This run uses the IHP SG13G2 PDK with a modified .lib file. The gates' delay, capacitance and power values were changed, so the results differ from those of the original IHP SG13G2. The other PDK files (.lef, .gds, wire RC) are unchanged.

**src/rtl/lcd_capture_if.sv**
```systemverilog
// lcd_capture_if: LCD scan-out inputs plus framebuffer write and per-frame status outputs.
// The master is the LCD source or test harness; the slave is the capture stage.
// All signals are synchronous to the capture clock.
interface lcd_capture_if #(
  parameter int ABITS = 15
);
  logic             hs;
  logic             vs;
  logic [1:0]       pixel;
  logic             valid;
  logic             fb_we;
  logic [ABITS-1:0] fb_addr;
  logic [1:0]       fb_data;
  logic             frame_done;
  logic [15:0]      frame_cnt;
  logic [15:0]      frame_crc;
  logic             err_hlen;
  logic             err_vlen;

  modport master (
    output hs, vs, pixel, valid,
    input  fb_we, fb_addr, fb_data, frame_done, frame_cnt, frame_crc, err_hlen, err_vlen
  );

  modport slave (
    input  hs, vs, pixel, valid,
    output fb_we, fb_addr, fb_data, frame_done, frame_cnt, frame_crc, err_hlen, err_vlen
  );
endinterface

```
**src/rtl/lcd_capture.sv**
```systemverilog
// lcd_capture: writes visible LCD pixels into a 2bpp framebuffer, reports per-frame crc/count/geometry errors.
// Latency: framebuffer write 1 cycle after the pixel sample; frame_done 1 cycle after the vs rise.
// Backpressure: none; one pixel per cycle, out-of-geometry pixels are dropped and flagged.
module lcd_capture #(
  parameter int H_ACTIVE = 160,
  parameter int V_ACTIVE = 144,
  parameter int ABITS    = 15
) (
  input  logic         clk,
  input  logic         rst,
  lcd_capture_if.slave bus
);

  localparam int XW = $clog2(H_ACTIVE + 1);
  localparam int YW = $clog2(V_ACTIVE + 1);
  localparam logic [XW-1:0]    X_END     = XW'(H_ACTIVE);
  localparam logic [YW-1:0]    Y_END     = YW'(V_ACTIVE);
  localparam logic [ABITS-1:0] LINE_STEP = ABITS'(H_ACTIVE);
  localparam logic [15:0]      CRC_INIT  = 16'hFFFF;

  localparam logic [0:0] WAIT_VS = 1'b0;
  localparam logic [0:0] ACTIVE  = 1'b1;

  function automatic logic [15:0] crc_step(input logic [15:0] c, input logic [1:0] p);
    return {c[14:0], c[15]} ^ {14'b0, p};
  endfunction

  logic [0:0]       state, state_n;
  logic             hs_d, vs_d;
  logic [XW-1:0]    x, x_n;
  logic [YW-1:0]    y, y_n;
  logic [ABITS-1:0] line_base, lb_n;
  logic [15:0]      crc, crc_n;
  logic             hl, hl_n, vl, vl_n;

  logic             wr;
  logic [ABITS-1:0] wr_addr;
  logic             close;
  logic             hl_fin, vl_fin;

  logic             fb_we_q;
  logic [ABITS-1:0] fb_addr_q;
  logic [1:0]       fb_data_q;
  logic             frame_done_q;
  logic [15:0]      frame_cnt_q, frame_crc_q;
  logic             err_hlen_q, err_vlen_q;

  logic hs_rise, vs_rise;
  assign hs_rise = bus.hs & ~hs_d;
  assign vs_rise = bus.vs & ~vs_d;

  // Next-state for the frame walker: vs closes a frame (and may carry pixel 0 of the
  // next one), otherwise the pixel is placed first and a coincident hs then closes the line.
  always_comb begin
    state_n = state;
    x_n     = x;
    y_n     = y;
    lb_n    = line_base;
    crc_n   = crc;
    hl_n    = hl;
    vl_n    = vl;
    wr      = 1'b0;
    wr_addr = line_base + ABITS'(x);
    close   = 1'b0;
    hl_fin  = hl;
    vl_fin  = vl;
    if (state == WAIT_VS) begin
      if (vs_rise) begin
        state_n = ACTIVE;
        x_n     = '0;
        y_n     = '0;
        lb_n    = '0;
        crc_n   = CRC_INIT;
        hl_n    = 1'b0;
        vl_n    = 1'b0;
      end
    end else if (vs_rise) begin
      // An unterminated line still counts as a line and is length-checked.
      close  = 1'b1;
      hl_fin = hl | ((x != '0) && (x != X_END));
      vl_fin = vl | ((y + YW'(x != '0)) != Y_END);
      x_n    = '0;
      y_n    = '0;
      lb_n   = '0;
      crc_n  = CRC_INIT;
      hl_n   = 1'b0;
      vl_n   = 1'b0;
      if (bus.valid) begin
        wr      = 1'b1;
        wr_addr = '0;
        x_n     = XW'(1);
        crc_n   = crc_step(CRC_INIT, bus.pixel);
      end
    end else begin
      if (bus.valid) begin
        if (y == Y_END) begin
          vl_n = 1'b1;
        end else if (x == X_END) begin
          hl_n = 1'b1;
        end else begin
          wr    = 1'b1;
          x_n   = x + 1'b1;
          crc_n = crc_step(crc, bus.pixel);
        end
      end
      // Blanking hsyncs (empty line) are not counted.
      if (hs_rise && (x_n != '0)) begin
        if (x_n != X_END) hl_n = 1'b1;
        y_n  = y + 1'b1;
        lb_n = line_base + LINE_STEP;
        x_n  = '0;
      end
    end
  end

  // Sync edge-detect history and frame walker state.
  always_ff @(posedge clk or posedge rst) begin
    if (rst) begin
      hs_d      <= 1'b0;
      vs_d      <= 1'b0;
      state     <= WAIT_VS;
      x         <= '0;
      y         <= '0;
      line_base <= '0;
      crc       <= CRC_INIT;
      hl        <= 1'b0;
      vl        <= 1'b0;
    end else begin
      hs_d      <= bus.hs;
      vs_d      <= bus.vs;
      state     <= state_n;
      x         <= x_n;
      y         <= y_n;
      line_base <= lb_n;
      crc       <= crc_n;
      hl        <= hl_n;
      vl        <= vl_n;
    end
  end

  // Registered framebuffer write port; address and data hold between writes.
  always_ff @(posedge clk or posedge rst) begin
    if (rst) begin
      fb_we_q   <= 1'b0;
      fb_addr_q <= '0;
      fb_data_q <= 2'b0;
    end else begin
      fb_we_q <= wr;
      if (wr) begin
        fb_addr_q <= wr_addr;
        fb_data_q <= bus.pixel;
      end
    end
  end

  // Per-frame status, latched when a frame closes and held until the next close.
  always_ff @(posedge clk or posedge rst) begin
    if (rst) begin
      frame_done_q <= 1'b0;
      frame_cnt_q  <= 16'h0000;
      frame_crc_q  <= 16'h0000;
      err_hlen_q   <= 1'b0;
      err_vlen_q   <= 1'b0;
    end else begin
      frame_done_q <= close;
      if (close) begin
        frame_cnt_q <= frame_cnt_q + 16'h0001;
        frame_crc_q <= crc;
        err_hlen_q  <= hl_fin;
        err_vlen_q  <= vl_fin;
      end
    end
  end

  assign bus.fb_we      = fb_we_q;
  assign bus.fb_addr    = fb_addr_q;
  assign bus.fb_data    = fb_data_q;
  assign bus.frame_done = frame_done_q;
  assign bus.frame_cnt  = frame_cnt_q;
  assign bus.frame_crc  = frame_crc_q;
  assign bus.err_hlen   = err_hlen_q;
  assign bus.err_vlen   = err_vlen_q;

endmodule

```
**src/flat_wrapper.sv**
```systemverilog
// flat-port wrapper written by rule: the top's interface ports become plain ports
module lcd_capture_flat 
#(
  parameter int H_ACTIVE = 160,
  parameter int V_ACTIVE = 144,
  parameter int ABITS    = 15
)
  (clk, rst, bus_hs, bus_vs, bus_pixel, bus_valid, bus_fb_we, bus_fb_addr, bus_fb_data, bus_frame_done, bus_frame_cnt, bus_frame_crc, bus_err_hlen, bus_err_vlen);
  lcd_capture_if #(.ABITS(ABITS)) bus_i ();
  input  logic clk;
  input  logic rst;
  input wire logic [$bits(bus_i.hs)-1:0] bus_hs;
  input wire logic [$bits(bus_i.vs)-1:0] bus_vs;
  input wire logic [$bits(bus_i.pixel)-1:0] bus_pixel;
  input wire logic [$bits(bus_i.valid)-1:0] bus_valid;
  output wire logic [$bits(bus_i.fb_we)-1:0] bus_fb_we;
  output wire logic [$bits(bus_i.fb_addr)-1:0] bus_fb_addr;
  output wire logic [$bits(bus_i.fb_data)-1:0] bus_fb_data;
  output wire logic [$bits(bus_i.frame_done)-1:0] bus_frame_done;
  output wire logic [$bits(bus_i.frame_cnt)-1:0] bus_frame_cnt;
  output wire logic [$bits(bus_i.frame_crc)-1:0] bus_frame_crc;
  output wire logic [$bits(bus_i.err_hlen)-1:0] bus_err_hlen;
  output wire logic [$bits(bus_i.err_vlen)-1:0] bus_err_vlen;
  assign bus_i.hs = bus_hs;
  assign bus_i.vs = bus_vs;
  assign bus_i.pixel = bus_pixel;
  assign bus_i.valid = bus_valid;
  assign bus_fb_we = bus_i.fb_we;
  assign bus_fb_addr = bus_i.fb_addr;
  assign bus_fb_data = bus_i.fb_data;
  assign bus_frame_done = bus_i.frame_done;
  assign bus_frame_cnt = bus_i.frame_cnt;
  assign bus_frame_crc = bus_i.frame_crc;
  assign bus_err_hlen = bus_i.err_hlen;
  assign bus_err_vlen = bus_i.err_vlen;
  lcd_capture #(.H_ACTIVE(H_ACTIVE), .V_ACTIVE(V_ACTIVE), .ABITS(ABITS)) u_core (.clk(clk), .rst(rst), .bus(bus_i));
endmodule
```
**config.mk**
```make
export PLATFORM = ihp-sg13g2
export DESIGN_NAME = lcd_capture_flat
export DESIGN_NICKNAME = d
export VERILOG_FILES = /design/src/rtl/lcd_capture_if.sv /design/src/rtl/lcd_capture.sv /design/src/flat_wrapper.sv
export SDC_FILE = /design/constraint.sdc
export NUM_CORES = 1
export LEC_CHECK = 0
export BUFFER_PORTS_ARGS = -buffer_cell sg13g2_buf_4
export CAP_MARGIN = 10
export CORE_AREA = 20 20 165 197
export CTS_CLUSTER_SIZE = 6
export DETAILED_ROUTE_END_ITERATION = 10
export DIE_AREA = 0 0 185 217
export LIB_FILES = /design/modified/sg13g2_stdcell_typ_1p20V_25C.lib
export PLACE_DENSITY = 0.5
export SYNTH_ARGS = -nofsm -noshare
export SYNTH_HDL_FRONTEND = slang
export SYNTH_SLANG_ARGS = --single-unit
```
**constraint.sdc**
```tcl
create_clock -name clk -period 3.4 [get_ports clk]
set_input_delay 0.34 -clock clk [delete_from_list [all_inputs] [get_ports clk]]
set_output_delay 0.34 -clock clk [all_outputs]
set_load 0.05 [all_outputs]
```
**ihp-sg13g2_excerpts/config.mk**
```make
# Some lines of ihp-sg13g2/config.mk
# The design's config.mk overrides what is set with ?=.
export DONT_USE_CELLS += \
sg13g2_lgcp_1 \
sg13g2_sighold \
sg13g2_slgcp_1 \
sg13g2_dfrbp_2
export CORE_MARGIN ?= 17.5
export PLACE_DENSITY ?= 0.65
export MIN_ROUTING_LAYER    ?= Metal2
export MAX_ROUTING_LAYER    ?= Metal5
```
**ihp-sg13g2_excerpts/tech.lef**
```lef
# Some lines of ihp-sg13g2/lef/sg13g2_tech.lef
LAYER Metal1
  TYPE ROUTING ;
  DIRECTION HORIZONTAL ;
  PITCH 0.42 ;
  WIDTH 0.16 ;
END Metal1
LAYER Metal2
  TYPE ROUTING ;
  DIRECTION VERTICAL ;
  PITCH 0.48 ;
  WIDTH 0.20 ;
END Metal2
LAYER Metal3
  TYPE ROUTING ;
  DIRECTION HORIZONTAL ;
  PITCH 0.42 ;
  WIDTH 0.20 ;
END Metal3
LAYER Metal4
  TYPE ROUTING ;
  DIRECTION VERTICAL ;
  PITCH 0.48 ;
  WIDTH 0.20 ;
END Metal4
LAYER Metal5
  TYPE ROUTING ;
  DIRECTION HORIZONTAL ;
  PITCH 0.42 ;
  WIDTH 0.20 ;
END Metal5
# Some lines of ihp-sg13g2/lef/sg13g2_stdcell.lef
SITE CoreSite
  CLASS CORE ;
  SIZE 0.48 BY 3.78 ;
END CoreSite
```
**ihp-sg13g2_excerpts/setRC.tcl**
```tcl
# Some lines of ihp-sg13g2/setRC.tcl
# Resistance in kohm and capacitance in pF, per um of wire. Final timing uses extracted values instead.
set_layer_rc -layer Metal2 -resistance 2.53519E-03 -capacitance 1.69121E-04
set_layer_rc -layer Metal3 -resistance 1.54329E-03 -capacitance 1.82832E-04
set_layer_rc -layer Metal4 -resistance 6.31424E-04 -capacitance 1.66454E-04
set_layer_rc -layer Metal5 -resistance 6.84051E-04 -capacitance 8.57431E-05
set_wire_rc -signal -resistance 2.07259E-03 -capacitance 1.73072E-04
set_wire_rc -clock -resistance 2.48603E-03 -capacitance 1.44812E-04
```
**ihp-sg13g2_excerpts/modified/cells.lib**
```liberty
/* modified .lib: these are not the original PDK's values */
/* Excerpt of the modified library that the flow read. Cells: for some kinds of gate, the type with
   the most total area after synthesis (run 1). Some cells of the worst setup path after layout (run
   1) are included. Delay tables are given for some arcs of that path, cut to the rows and columns
   near its slews and loads. The other tables are samples, cut to their first index points.
   Everything else is left out. */
/* /design/modified/sg13g2_stdcell_typ_1p20V_25C.lib (modified) */
library (sg13g2_stdcell_typ_1p20V_25C) {
  delay_model : table_lookup;
  capacitive_load_unit (1,pf);
  leakage_power_unit : "1pW";
  time_unit : "1ns";
  voltage_unit : "1V";
  nom_voltage : 1.2;
  power_lut_template (POWER_7x7ds1) {
    variable_1 : input_transition_time;
    variable_2 : total_output_net_capacitance;
  }
  lu_table_template (TIMING_DELAY_7x7ds1) {
    variable_1 : input_net_transition;
    variable_2 : total_output_net_capacitance;
  }
  power_lut_template (passive_POWER_7x1ds1) {
    variable_1 : input_transition_time;
  }
  cell (sg13g2_a21oi_1) {
    area : 9.072;
    cell_leakage_power : 104.174;
    pin (Y) {
      direction : "output";
      function : "!((A1*A2)+B1)";
      timing () {
        related_pin : "A1";
        timing_sense : negative_unate;
        timing_type : combinational;
        cell_rise (TIMING_DELAY_7x7ds1) {
          index_1 ("0.0186, 0.0966, 0.174");
          index_2 ("0.001, 0.0234");
          values ( \
            "0.0286152, 0.109009", \
            "0.0443152, 0.128809", \
            "0.0529093, 0.145456" \
          );
        }
      }
    }
    pin (A1) {
      direction : "input";
      capacitance : 0.00388796;
    }
    pin (A2) {
      direction : "input";
      capacitance : 0.00393384;
    }
    pin (B1) {
      direction : "input";
      capacitance : 0.00371299;
    }
  }
  cell (sg13g2_and2_1) {
    area : 9.072;
    cell_leakage_power : 90.8226;
    pin (X) {
      direction : "output";
      function : "(A*B)";
      timing () {
        related_pin : "A";
        timing_sense : positive_unate;
        timing_type : combinational;
        cell_rise (TIMING_DELAY_7x7ds1) {
          index_1 ("0.0186, 0.0966, 0.174");
          index_2 ("0.001, 0.0234");
          values ( \
            "0.0603307, 0.122925", \
            "0.0896234, 0.153103", \
            "0.108846, 0.173077" \
          );
        }
      }
    }
    pin (A) {
      direction : "input";
      capacitance : 0.00289852;
    }
    pin (B) {
      direction : "input";
      capacitance : 0.00289118;
    }
  }
  cell (sg13g2_buf_1) {
    area : 7.2576;
    cell_leakage_power : 89.3568;
    pin (X) {
      direction : "output";
      function : "A";
      timing () {
        related_pin : "A";
        timing_sense : positive_unate;
        timing_type : combinational;
        cell_rise (TIMING_DELAY_7x7ds1) {
          index_1 ("0.174, 0.3294, 0.6408");
          index_2 ("0.0234, 0.039, 0.0648");
          values ( \
            "0.138331, 0.173618, 0.231886", \
            "0.16419, 0.199411, 0.257416", \
            "0.201696, 0.236615, 0.294546" \
          );
        }
      }
    }
    pin (A) {
      direction : "input";
      capacitance : 0.00316875;
    }
  }
  cell (sg13g2_dfrbpq_1) {
    area : 48.9888;
    cell_leakage_power : 387.992;
    pin (Q) {
      direction : "output";
      function : "IQ";
      timing () {
        related_pin : "CLK";
        timing_sense : non_unate;
        timing_type : rising_edge;
        cell_rise (TIMING_DELAY_7x7ds1) {
          index_1 ("0.0186, 0.0966");
          index_2 ("0.039, 0.0648");
          values ( \
            "0.174816, 0.22225", \
            "0.200068, 0.247266" \
          );
        }
      }
    }
    pin (CLK) {
      direction : "input";
      capacitance : 0.00299125;
      internal_power () {
        rise_power (passive_POWER_7x1ds1) {
          index_1 ("0.0186, 0.0966");
          values ( \
            "0.0108259, 0.0104473" \
          );
        }
      }
    }
    pin (D) {
      direction : "input";
      capacitance : 0.00153319;
    }
    pin (RESET_B) {
      direction : "input";
      capacitance : 0.00549359;
    }
    ff (IQ,IQN) {
      clear : "RESET_B'";
      clocked_on : "CLK";
      next_state : "D";
    }
  }
  cell (sg13g2_inv_1) {
    area : 5.4432;
    cell_leakage_power : 80.6441;
    pin (Y) {
      direction : "output";
      function : "!(A)";
      timing () {
        related_pin : "A";
        timing_sense : negative_unate;
        timing_type : combinational;
        cell_fall (TIMING_DELAY_7x7ds1) {
          index_1 ("0.0186, 0.0966, 0.174, 0.3294");
          index_2 ("0.001, 0.0234");
          values ( \
            "0.015907, 0.0577186", \
            "0.0317474, 0.09428", \
            "0.0403254, 0.121516", \
            "0.0511745, 0.162272" \
          );
        }
      }
    }
    pin (A) {
      direction : "input";
      capacitance : 0.00338359;
    }
  }
  cell (sg13g2_mux2_1) {
    area : 18.144;
    cell_leakage_power : 172.437;
    pin (X) {
      direction : "output";
      function : "(!S*A0)+(S*A1)";
      timing () {
        related_pin : "A0";
        timing_sense : positive_unate;
        timing_type : combinational;
        cell_rise (TIMING_DELAY_7x7ds1) {
          index_1 ("0.0186, 0.0966, 0.174");
          index_2 ("0.001, 0.0234, 0.039");
          values ( \
            "0.0692086, 0.131073, 0.169959", \
            "0.100319, 0.162475, 0.201445", \
            "0.121489, 0.184428, 0.223523" \
          );
        }
      }
    }
    pin (A0) {
      direction : "input";
      capacitance : 0.00330885;
    }
    pin (A1) {
      direction : "input";
      capacitance : 0.00343269;
    }
    pin (S) {
      direction : "input";
      capacitance : 0.00600987;
    }
  }
  cell (sg13g2_nand2_1) {
    area : 7.2576;
    cell_leakage_power : 67.4338;
    pin (Y) {
      direction : "output";
      function : "!(A*B)";
      timing () {
        related_pin : "B";
        timing_sense : negative_unate;
        timing_type : combinational;
        cell_rise (TIMING_DELAY_7x7ds1) {
          index_1 ("0.0186, 0.0966, 0.174");
          index_2 ("0.001, 0.0234, 0.039");
          values ( \
            "0.0254199, 0.0866275, 0.128195", \
            "0.0501471, 0.128134, 0.170892", \
            "0.0633004, 0.161376, 0.208755" \
          );
        }
      }
      internal_power () {
        related_pin : "B";
        rise_power (POWER_7x7ds1) {
          index_1 ("0.0186, 0.0966");
          index_2 ("0.001, 0.0234, 0.039");
          values ( \
            "0.00153452, 0.00165058, 0.00163117", \
            "0.00141451, 0.0015435, 0.00154758" \
          );
        }
      }
    }
    pin (A) {
      direction : "input";
      capacitance : 0.00291479;
    }
    pin (B) {
      direction : "input";
      capacitance : 0.0030079;
    }
  }
  cell (sg13g2_nor2_1) {
    area : 7.2576;
    cell_leakage_power : 81.265;
    pin (Y) {
      direction : "output";
      function : "!(A+B)";
      timing () {
        related_pin : "B";
        timing_sense : negative_unate;
        timing_type : combinational;
        cell_rise (TIMING_DELAY_7x7ds1) {
          index_1 ("0.174, 0.3294, 0.6408");
          index_2 ("0.0234, 0.039");
          values ( \
            "0.177337, 0.245947", \
            "0.221149, 0.296853", \
            "0.286994, 0.380562" \
          );
        }
      }
    }
    pin (A) {
      direction : "input";
      capacitance : 0.00462183;
    }
    pin (B) {
      direction : "input";
      capacitance : 0.00443697;
    }
  }
  cell (sg13g2_o21ai_1) {
    area : 9.072;
    cell_leakage_power : 170.964;
    pin (Y) {
      direction : "output";
      function : "!((A1+A2)*B1)";
      timing () {
        related_pin : "A1";
        timing_sense : negative_unate;
        timing_type : combinational;
        cell_rise (TIMING_DELAY_7x7ds1) {
          index_1 ("0.0186, 0.0966, 0.174");
          index_2 ("0.001, 0.0234, 0.039");
          values ( \
            "0.0340892, 0.11405, 0.168802", \
            "0.0486276, 0.130576, 0.185473", \
            "0.0580808, 0.14472, 0.199817" \
          );
        }
      }
      internal_power () {
        related_pin : "B1";
        rise_power (POWER_7x7ds1) {
          index_1 ("0.0186, 0.0966, 0.174");
          index_2 ("0.001, 0.0234, 0.039");
          values ( \
            "0.00136365, 0.00177718, 0.00177104", \
            "0.00124016, 0.00158713, 0.0016185", \
            "0.00135955, 0.00147065, 0.00158044" \
          );
        }
      }
    }
    pin (A1) {
      direction : "input";
      capacitance : 0.00394471;
    }
    pin (A2) {
      direction : "input";
      capacitance : 0.0039085;
    }
    pin (B1) {
      direction : "input";
      capacitance : 0.00375527;
    }
  }
  cell (sg13g2_or2_1) {
    area : 9.072;
    pin (X) {
      direction : "output";
      function : "(A+B)";
      timing () {
        related_pin : "A";
        timing_sense : positive_unate;
        timing_type : combinational;
        cell_rise (TIMING_DELAY_7x7ds1) {
          index_1 ("0.0186, 0.0966");
          index_2 ("0.001, 0.0234, 0.039");
          values ( \
            "0.047348, 0.102766, 0.13925", \
            "0.0785655, 0.134424, 0.170952" \
          );
        }
      }
    }
    pin (A) {
      direction : "input";
      capacitance : 0.00288844;
    }
    pin (B) {
      direction : "input";
      capacitance : 0.00268763;
    }
  }
  cell (sg13g2_or3_1) {
    area : 12.7008;
    cell_leakage_power : 132.896;
    pin (X) {
      direction : "output";
      function : "(A+B+C)";
    }
    pin (A) {
      direction : "input";
      capacitance : 0.00303525;
    }
    pin (B) {
      direction : "input";
      capacitance : 0.00295733;
    }
    pin (C) {
      direction : "input";
      capacitance : 0.0028116;
    }
  }
  cell (sg13g2_xnor2_1) {
    area : 14.5152;
    cell_leakage_power : 214.244;
    pin (Y) {
      direction : "output";
      function : "!(A^B)";
      timing () {
        related_pin : "A";
        timing_sense : non_unate;
        timing_type : combinational;
        cell_rise (TIMING_DELAY_7x7ds1) {
          index_1 ("0.0186, 0.0966");
          index_2 ("0.001, 0.0234");
          values ( \
            "0.0359014, 0.123034", \
            "0.0540789, 0.144265" \
          );
        }
      }
    }
    pin (A) {
      direction : "input";
      capacitance : 0.00702724;
    }
    pin (B) {
      direction : "input";
      capacitance : 0.00636039;
    }
  }
}
```
# results with the modified .lib
Word-level counts from Yosys, hierarchy flattened
Cells that the tools add are included.
{"block": "word_totals", "input_bits": 7, "output_inout_bits": 53, "regBits": 105}
{"block": "op_classes", "eq_ne": 7, "addsub": 6, "reduce_logical": 11, "n_mux": 52, "bitwise": 8}
{"operator": "two-way mux 16 bit", "n": 7}
{"operator": "two-way mux 15 bit", "n": 7}
{"operator": "two-way mux 8 bit", "n": 12}
{"operator": "two-way mux 1 bit", "n": 26}
{"operator": "!= test 8 bit, second input constant", "n": 3}
{"operator": "adder 16 x 1 -> 16 bit, second input constant", "n": 1}
{"operator": "adder 8 x 1 -> 8 bit, second input constant", "n": 2}
{"operator": "== test 8 bit, second input constant", "n": 2}
{"operator": "inverter 2 -> 16 bit", "n": 1}
{"operator": "nonzero test 8 bit", "n": 2}
{"operator": "bitwise XOR 16 x 2 -> 16 bit", "n": 1}
{"operator": "adder 15 x 8 -> 15 bit", "n": 1}
{"operator": "adder 15 x 8 -> 15 bit, second input constant", "n": 1}
{"operator": "adder 8 x 1 -> 8 bit", "n": 1}
{"operator": "nonzero test 2 bit", "n": 4}
{"operator": "!= test 2 x 1 -> 1 bit, second input constant", "n": 2}
{"operator": "AND reduction 4 bit", "n": 1}
{"operator": "AND reduction 3 bit", "n": 1}
{"operator": "AND 1 bit", "n": 2}
{"operator": "logical AND 1 bit", "n": 2}
{"operator": "inverter 1 bit", "n": 2}
{"operator": "bitwise OR 1 bit", "n": 2}
{"operator": "AND reduction 2 bit", "n": 1}

Logic depth before layout (Yosys ltp)
Gate-level depths: netlist (run 1).
{"block": "logic_depth", "ltp_word": 11, "mapped_depth": 10, "mapped_depth_nobuf": 7}

Worst setup path after synthesis (run 1)
OpenSTA, ideal clock, no wires.
{"block": "synth_timing", "path_kind": "input port to flip-flop", "start": "input bus_vs", "end": "register u_core.frame_cnt_q[15], in the netlist u_core.bus.frame_cnt[15]", "path_stages": 8, "required_ns": 3.320, "arrival_time_ns": 1.336, "n_path_buf": 1, "path_slack_ns": 1.984, "path_cell_list": "nand3b_1 -> buf_4 -> nor4_2 -> nand4_1 -> nor2_2 -> and4_2 -> nand3_1 -> xnor2_1"}
{"block": "synth_between", "elab_chain_cells": 3}
{"element": "start: declaration", "line": "flat_wrapper.sv:13", "rtl": "input wire logic [$bits(bus_i.vs)-1:0] bus_vs;"}
{"element": "AND 1 bit", "line": "lcd_capture.sv:50", "rtl": "assign vs_rise = bus.vs & ~vs_d;"}
{"element": "two-way mux 1 bit", "line": "lcd_capture.sv:77", "rtl": "end else if (vs_rise) begin"}
{"element": "two-way mux 1 bit", "line": "lcd_capture.sv:67", "rtl": "if (state == WAIT_VS) begin"}
{"element": "end signal: assignment", "line": "lcd_capture.sv:167", "rtl": "frame_cnt_q <= frame_cnt_q + 16'h0001;"}
{"element": "end: declaration", "line": "lcd_capture.sv:45", "rtl": "logic [15:0] frame_cnt_q, frame_crc_q;"}
No other way between the ends.
A chain may end at the register's enable or synchronous reset.

Worst setup path in the final report (run 1)
{"block": "layout_timing", "start": "register u_core.x[6]", "end": "register u_core.fb_addr_q[14], in the netlist u_core.bus.fb_addr[14]"}
{"block": "layout_between", "elab_chain_cells": 6}
{"element": "start: declaration", "line": "lcd_capture.sv:30", "rtl": "logic [XW-1:0] x, x_n;"}
{"element": "start signal: assignment", "line": "lcd_capture.sv:132", "rtl": "x <= x_n;"}
{"element": "parallel branches: the longest is 6 deep, another holds adder 15 x 8 -> 15 bit"}
{"element": "end signal: assignment", "line": "lcd_capture.sv:150", "rtl": "fb_addr_q <= wr_addr;"}
{"element": "end: declaration", "line": "lcd_capture.sv:42", "rtl": "logic [ABITS-1:0] fb_addr_q;"}
Parallel ways; which one is timed is not known.

Use of the excerpt's cells after synthesis (run 1)
{"lib_cell": "dfrbpq_1", "n": 100, "total_area_um2": 4898.9}
{"lib_cell": "nand2_1", "n": 76, "total_area_um2": 551.6}
{"lib_cell": "o21ai_1", "n": 45, "total_area_um2": 408.2}
{"lib_cell": "a21oi_1", "n": 37, "total_area_um2": 335.7}
{"lib_cell": "xnor2_1", "n": 23, "total_area_um2": 333.8}
{"lib_cell": "nor2_1", "n": 29, "total_area_um2": 210.5}
{"lib_cell": "buf_1", "n": 23, "total_area_um2": 166.9}
{"lib_cell": "mux2_1", "n": 9, "total_area_um2": 163.3}
{"lib_cell": "inv_1", "n": 28, "total_area_um2": 152.4}
{"lib_cell": "and2_1", "n": 10, "total_area_um2": 90.7}
{"lib_cell": "or3_1", "n": 7, "total_area_um2": 88.9}
{"lib_cell": "or2_1", "n": 2, "total_area_um2": 18.1}
{"lib_cell": "other types (19)", "n": 115, "total_area_um2": 1278.5}
{"lib_cell": "all cells", "n": 504, "total_area_um2": 8697.6}

Slew, load and delay along the final worst setup path (run 1)
Loads are pin plus wire capacitance. Wire resistance can move a delay away from a plain table lookup.
{"block": "layout_launch", "path_kind": "flip-flop to flip-flop", "launch_clk_at_ns": 0.2763}
{"lib_cell": "dfrbpq_1", "pins": "CLK->Q", "edges": "rise->rise", "input_wire_delay_ns": 0.0000, "in_slew_ns": 0.0253, "fanout": 8, "load_cap_pF": 0.0528, "arc_delay_ns": 0.2018, "t_out_ns": 0.4781}
{"lib_cell": "nor3_1", "pins": "C->Y", "edges": "rise->fall", "input_wire_delay_ns": 0.0008, "in_slew_ns": 0.1440, "fanout": 1, "load_cap_pF": 0.0062, "arc_delay_ns": 0.0560, "t_out_ns": 0.5350}
{"lib_cell": "nand2_1", "pins": "B->Y", "edges": "fall->rise", "input_wire_delay_ns": 0.0001, "in_slew_ns": 0.0373, "fanout": 4, "load_cap_pF": 0.0191, "arc_delay_ns": 0.0839, "t_out_ns": 0.6189}
{"lib_cell": "or2_1", "pins": "A->X", "edges": "rise->rise", "input_wire_delay_ns": 0.0002, "in_slew_ns": 0.0865, "fanout": 3, "load_cap_pF": 0.0120, "arc_delay_ns": 0.1019, "t_out_ns": 0.7210}
{"lib_cell": "nand4_1", "pins": "D->Y", "edges": "rise->fall", "input_wire_delay_ns": 0.0001, "in_slew_ns": 0.0490, "fanout": 8, "load_cap_pF": 0.0430, "arc_delay_ns": 0.4086, "t_out_ns": 1.1297}
{"lib_cell": "nor2_1", "pins": "B->Y", "edges": "fall->rise", "input_wire_delay_ns": 0.0011, "in_slew_ns": 0.4659, "fanout": 5, "load_cap_pF": 0.0254, "arc_delay_ns": 0.2603, "t_out_ns": 1.3911}
{"lib_cell": "buf_1", "pins": "A->X", "edges": "rise->rise", "input_wire_delay_ns": 0.0003, "in_slew_ns": 0.2189, "fanout": 8, "load_cap_pF": 0.0434, "arc_delay_ns": 0.1902, "t_out_ns": 1.5817}
{"lib_cell": "inv_1", "pins": "A->Y", "edges": "rise->fall", "input_wire_delay_ns": 0.0003, "in_slew_ns": 0.1476, "fanout": 1, "load_cap_pF": 0.0040, "arc_delay_ns": 0.0476, "t_out_ns": 1.6295}
{"lib_cell": "o21ai_1", "pins": "A1->Y", "edges": "fall->rise", "input_wire_delay_ns": 0.0000, "in_slew_ns": 0.0325, "fanout": 1, "load_cap_pF": 0.0022, "arc_delay_ns": 0.0409, "t_out_ns": 1.6705}
{"block": "layout_capture", "arrival_time_ns": 1.6705, "required_ns": 3.6023, "path_slack_ns": 1.9318}

# results with the modified .lib
==> impl_results.md, run 1 <==
- Ant. Diodes: 0
- Synth Register Bits: 100
- Die height: 217 µm
- Primary FF master, synth: dfrbpq_1
- Number of library cell types mapped by synthesis: 31
- Mean post-synth cell area: 17.3 µm²
- Unrepaired setup endpoints after global routing: no
- Starting Density: 34.6%
- Critical Path, Cell by Cell: nor3_1 -> nand2_1 -> or2_1 -> nand4_1 -> nor2_1 -> buf_1 -> inv_1 -> o21ai_1
- Die ar.: 40100 µm²
- Critical path launch point type: register
- MaxCap Viol Count: 0
- Failing checks: max-fanout violations
- Reg2Reg Capture Point: u_core.bus.fb_addr[14]
- Hold Buf Count CTS: 0
- Placed Cells: 577
- Largest net degree at the start of global routing: 17
- Worst skew pair latency: 280 ps
- CP bufs+invs: 2
- IO Port Bufs: 59
- Final WS setup: 1930 ps
- Share of layout cells above drive strength 1: 13.5%
- Sw frac: 23.6%
- Relative slew slack: 81.4%
- Reg-to-reg startpoint: u_core.x[6]
- Area of the mapped netlist: 8700 µm²
- Synth top area share: 56.3%
- Power per standard cell area: 316 nW/µm²
- Nets@finish: 603
- Final setup violation count: 0
- Outcome: complete, but fails checks
- Worst hold path type: in -> reg
- CTS max path bufs: 2
- P_leak: 1210 nW
- Slowest-stage cell, CP: nand4_1
- 1st-iter DRT viols: 179
- Final worst clock skew: 8.10 ps
- Crit path depth: 8
- Ranking of synthesized cells by area: dfrbpq_1 56%, nand2_1 6.3%, o21ai_1 4.7%
- CP delay by family, top: simple AND/OR/NAND/NOR gates
- Wire length of the first global-routing pass: 25700 µm
- Core Footprint: 25100 µm²
- DRC: 0
- Reg power frac: 54.0%
- Drt via density: 6.24
- Worst Path Max Fanout: 8
- Area growth syn-to-layout: 20.3%
- Postcts setup bufs: 0
- Die width: 185 µm
- Crit path launch: u_core.x[6]
- Global route overflow: 0
- I/O Pins: 60
- Fin Setup TNS: 0 ps
- Initial antenna violation count: 0
- Detailed placement HPWL: 12400 µm
- Comb pwr share: 13.2%
- Finished Layout Cells: 606
- TritonCTS clock tree: built
- Max Slew Vio Count: 0
- ANT nets after route: 0
- Sequential element share of the synthesized area: 56.3%
- Setup WS pre-CTS: 1760 ps
- R2R Setup Slk: 1930 ps
- Max-fanout violation count: 1
- Switch Pwr: 0.780 mW
- Cts repair resizes: 0
- Final period util: 43.2%
- CTS Sinks: 100
- WL/cell: 26.8 µm
- Post-Synthesis Cells: 504
- Total power: 3.31 mW
- Clock buffer count from CTS: 17
- Critical path capture point: u_core.bus.fb_addr[14]
- Total wire length: 16300 µm
- Slowest stage delay, CP: 410 ps
- Clk pin slew, worst setup/hold paths: 30 ps
- Syn_nets: 511
- Cells on worst reg2reg path: 8
- Synth warnings: 1
- Setup CP Type: reg -> reg
- Internal power: 2.53 mW
- Area leader, netlist: dfrbpq_1
- Final hold vios: 0
- Root Driver: buf_8
- Worst slew pin tran: 466 ps
- Drt pass-1 iters: 4
- Most numerous cell in the Yosys netlist: dfrbpq_1
- GRT Resource Usage Total: 5.67%
- GPL Wtd Cong: 0.467
- Achievable Freq: 0.681 GHz
- Number of global-route vias before repair: 3717
- Placement row count: 46
- Post-synth top cells: 100 x dfrbpq_1, 76 x nand2_1, 45 x o21ai_1, 37 x a21oi_1, 29 x nor2_1
- CP required: 3600 ps
- Clock power frac: 32.7%
- Hold path cells: 1
- H-tree lvl count: 4
- # Taps: 0
- CP arrival: 1670 ps
- Fin crit period: 1470 ps
- Peak VDD IR: 4.74 mV
- Vias: 3780
- Setup crit end kind: register
==> sequential cells by signal, indices dropped and copies added, names as in the netlist <==
register               count
u_core.bus.frame_cnt      16
u_core.bus.frame_crc      16
u_core.crc                16
u_core.bus.fb_addr        15
u_core.line_base          10
u_core.x                   8
u_core.y                   8
u_core.bus.fb_data         2
u_core.bus.err_hlen        1
u_core.bus.err_vlen        1
u_core.bus.fb_we           1
u_core.bus.frame_done      1
u_core.hl                  1
u_core.hs_d                1
u_core.state               1
u_core.vl                  1
u_core.vs_d                1
==> routing by layer <==
layer | wire, µm | part of all wire (%) | vias up | track usage, %
Metal5 | 0 | 0 | - | 0
Metal4 | 332 | 2.0 | 0 | 0.209
Metal3 | 6670 | 41 | 62 | 8.26
Metal2 | 9250 | 57 | 1738 | 14.9
Metal1 | - | - | 1980 | -
==> placed cells by master, fill, tap and decap left out, types with 6 or more instances in the layout <==
cell      Yosys  layout
nor2_1       29      29
nand2_1      76      76
mux2_1        9       9
dfrbpq_1    100     100
nand4_1       9       9
inv_1        28      28
buf_16        0      16
a22oi_1      16      16
or3_1         7       7
buf_4         2      59
and2_1       10      10
o21ai_1      45      45
a21oi_1      37      37
nor3_1       12      12
xnor2_1      23      23
buf_1        23      57
nand2b_1      6       6
nand3_1      20      20
xor2_1       17      17
==> kinds of logic after synthesis <==
logic type / count (synthesis) / share of synthesized area [%]
AND/OR/NAND/NOR: 194 / 19.3
AO/OA/AOI/OAI: 102 / 11.2
flip-flops: 100 / 56.3
buffers and inverters: 59 / 4.63
XOR/XNOR: 40 / 6.68
multiplexers: 9 / 1.88
==> stage by stage <==
step	utilization, %	hold WS, ps	area (µm²)
2_1_floorplan	-	166	8700
3_3_place_gp	38.3	173	9630
3_5_place_dp	38.3	174	9630
4_1_cts	41.7	128	10500
5_1_grt	41.7	115	10500
6_report	41.7	138	10500
==> how the worst min path moves through the flow <==
stage | from | slack [ps] | end
3_5_place_dp | u_core.crc[11] | 170 | u_core.bus.frame_crc[11]
4_1_cts | bus_vs | 130 | u_core.vs_d
2_1_floorplan | u_core.crc[1] | 170 | u_core.bus.frame_crc[1]
5_1_grt | bus_vs | 120 | u_core.vs_d
3_3_place_gp | u_core.crc[6] | 170 | u_core.bus.frame_crc[6]
6_report | bus_hs | 140 | u_core.hs_d
==> power by group through the flow <==
stage                     combinational, mW  clock (mW)  sequential [mW]
final                                 0.438        1.08             1.79
after global routing                  0.475        1.15             1.80
after floorplan                       0.161           0             1.92
after global placement                0.442           0             1.80
after detailed placement              0.446           0             1.80
after CTS                             0.447        1.10             1.79
==> final cells by class <==
cell class                      instances  area, µm²
Timing Repair Buffer                  104       1180
Multi-Input combinational cell        345       3400
Clock buffer                           29        836
Sequential cell                       100       4900
Fill cell                            1547      14700
Inverter                               28        152
No activity file was read; power rests on OpenSTA's default activity.
==> run 2: changes to the inputs <==
ABC_AREA = 1   (was unset)
CORE_AREA = 20 20 166 198   (was 20 20 165 197)
DIE_AREA = 0 0 186 218   (was 0 0 185 217)
PLACE_DENSITY = 0.52   (was 0.5)
clock period = 1.3 ns   (was 3.4 ns; I/O delays follow)
# results with the modified .lib
==> impl_results.md, run 2 <==
- Die ar.: 40500 µm² (+1.0%)
- Global route overflow: 0 (unchanged)
- Total wire length: 15700 µm (-3.6%)
- Mux cell area share after synthesis: 0.415% (-1.5 points)
- H-tree lvl count: 4 (unchanged)
- Core Footprint: 25300 µm² (+0.66%)
- Commonest non-fill, non-tap cell in the layout: dfrbpq_1
- P_leak: 1180 nW (-2.5%)
- Final core utilization: 43.9% (+2.2 points)
- Achievable Freq: 0.773 GHz (+13%)
- Failing checks: max-fanout violations
- Switch Pwr: 2.45 mW (+210%)
- Critical path launch point type: register
- Sw frac: 25.9% (+2.3 points)
- Relative slew slack: 91.9% (+11 points)
- 1st-iter DRT viols: 161 (-10%)
- Ant. Diodes: 0 (unchanged)
- Clk pin slew, worst setup/hold paths: 20 ps (about the same)
- Final WS setup: 5.80 ps (-1930 ps)
- # Taps: 0 (unchanged)
- Nets@finish: 705 (+17%)
- Primary FF master, synth: dfrbpq_1
- Setup CP Type: reg -> reg
- Unrepaired setup endpoints after global routing: yes
- Syn_nets: 555 (+8.6%)
- Compound-Gate Fraction of Synth Area: 11.9% (+0.76 points)
- Combinational family with the most area after synthesis: simple AND/OR/NAND/NOR gates
- Clock power frac: 30.0% (-2.7 points)
- Final hold vios: 0 (unchanged)
- CP required: 1490 ps (-2110 ps)
- Most numerous cell in the Yosys netlist: dfrbpq_1
- Number of library cell types mapped by synthesis: 28 (-9.7%)
- GPL Wtd Cong: 0.478 (+2.5%)
- Final worst clock skew: 13.4 ps (+5.32 ps)
- MaxCap Viol Count: 0 (unchanged)
- Sequential element share of the synthesized area: 56.0% (-0.30 points)
- Peak VDD IR: 26.7 mV (+460%)
- Simple logic cell fraction of the synthesized area: 19.7% (+0.40 points)
- Max Slew Vio Count: 0 (unchanged)
- Post-Synthesis Cells: 548 (+8.7%)
- Die height: 218 µm (+0.46%)
- Drt via density: 5.45 (-13%)
- WHS: 7.49 ps (-131 ps)
- Setup crit end kind: register
- Detailed placement HPWL: 12200 µm (-1.8%)
- Area of the mapped netlist: 8740 µm² (+0.52%)
- Setup WS pre-CTS: 12.3 ps (-1750 ps)
- Vias: 3858 (+2.1%)
- Mean post-synth cell area: 16.0 µm² (-7.5%)
- Clock buffer count from CTS: 17 (unchanged)
- TritonCTS clock tree: built
- Power per standard cell area: 852 nW/µm² (+170%)
- R2R Setup Slk: 6 ps (-1930 ps)
- Area leader, netlist: dfrbpq_1
- Filler cells: 1535 (-0.78%)
- Max-fanout violation count: 1 (unchanged)
- Starting Density: 34.6% (-0.049 points)
- IO Port Bufs: 59 (unchanged)
- Wire length of the first global-routing pass: 25000 µm (-2.7%)
- Synth Register Bits: 100 (unchanged)
- Worst slew pin tran: 202 ps (-264 ps)
- Ranking of synthesized cells by area: dfrbpq_1 56%, o21ai_1 7.8%, nand2_1 5.7%
- Worst skew pair latency: 280 ps (about the same)
- Initial antenna violation count: 0 (unchanged)
- Die width: 186 µm (+0.54%)
- CP arrival: 1490 ps (-180 ps)
- Largest net degree at the start of global routing: 17 (unchanged)
- Post-synth top cells: 100 x dfrbpq_1, 83 x inv_1, 75 x o21ai_1, 69 x nand2_1, 67 x nor2_1
- Number of global-route vias before repair: 3939 (+6.0%)
- Commonest cells after routing, fill and taps aside: 98 x dfrbpq_1, 80 x inv_1, 79 x buf_1
- CTS max path bufs: 2 (unchanged)
- Synth top area share: 56.0% (-0.30 points)
- Reg power frac: 51.4% (-2.6 points)
- Outcome: complete, but fails checks
- I/O Pins: 60 (unchanged)
- Worst hold path type: in -> reg
- Area growth syn-to-layout: 27.0%
- DRC: 0 (unchanged)
- Comb pwr share: 18.6% (+5.4 points)
- Synth warnings: 1 (unchanged)
- Final period util: 99.6% (+56 points)
- ANT nets after route: 0 (unchanged)
- Final setup violation count: 0 (unchanged)
- Internal power: 7.01 mW (+180%)
- Total power: 9.46 mW (+190%)
- WL/cell: 22.1 µm (-17%)
- GRT Resource Usage Total: 5.31% (-0.35 points)
- Placement row count: 46 (unchanged)
- Root Driver: buf_8
- XOR/XNOR Fraction of Synth Area: 3.82% (-2.9 points)
- Share of layout cells above drive strength 1: 19.9% (+6.4 points)
- CTS Sinks: 100 (unchanged)
- Drt pass-1 iters: 6 (+2)
- Fin crit period: 1290 ps (-174 ps)
- Worst Path Max Fanout: 8 (unchanged)
run 2: worst paths after layout:
kind,cells past startpoint,start,end
max in group asynchronous,4,rst,u_core.y[3]
hold reg to reg,1,u_core.crc[2],u_core.bus.frame_crc[2]
min in group asynchronous,2,rst,u_core.bus.fb_we
setup / recovery,15,u_core.y[5],u_core.y[1]
hold / removal,3,bus_valid,u_core.vl
setup reg to reg,15,u_core.y[5],u_core.y[1]
run 2: what timing repair did:
action | CTS | global route
endpoints found under the hold margin | 4 | 0
setup buffers | 0 | 7
setup endpoints to repair | 0 | 46
hold buffers | 4 | 0
resized for setup | 0 | 21
run 2: cell type report:
class | count | area (µm²) | area share [%]
Timing Repair Buffer | 146 | 1700 | 15.3
Clock buffer | 29 | 836 | 7.53
Inverter | 86 | 486 | 4.38
Sequential cell | 100 | 4900 | 44.2
Multi-Input combinational cell | 347 | 3170 | 28.6
run 2: layer usage:
layer | share of wire [%] | wire length [µm] | GRT usage (%) | vias up
Metal1 | - | - | - | 2130
Metal2 | 55 | 8580 | 13.1 | 1703
Metal3 | 44 | 6970 | 8.55 | 25
Metal4 | 0.81 | 127 | 0 | 0
Metal5 | 0 | 0 | 0 | -
run 2: cell families (layout without fill, tap and decap cells):
family	Yosys count	after routing
xor+xnor	23	23
simple gates	208	208
compound gates	114	114
mux	2	2
flops	100	100
buf+inv	101	261
run 2: stage by stage:
stage	TNS, ps	instance area [µm²]	std cells
final	0	11100	708
after global routing	-1730	11100	708
after CTS	0	10900	701
after detailed placement	0	10000	668
after global placement	0	10000	668
after floorplan	0	8750	548
run 2: critical path, stage by stage (launching register included):
cell,delay [ps]
dfrbpq_2,130
nor2_2,20
nand3_1,40
o21ai_1,80
nor3_2,120
nand4_1,120
buf_2,110
xnor2_1,90
nand2_2,80
nor2_2,50
a21oi_2,40
o21ai_1,80
buf_8,110
buf_2,80
nand2_2,40
o21ai_1,20
run 2: power by group through the flow:
stage | clock network [mW] | logic [mW] | registers, mW
after floorplan | 0 | 0.767 | 5.25
after global placement | 0 | 1.70 | 4.89
after detailed placement | 0 | 1.71 | 4.89
after CTS | 2.90 | 1.73 | 4.87
after global routing | 3.01 | 1.91 | 4.91
final | 2.84 | 1.76 | 4.87
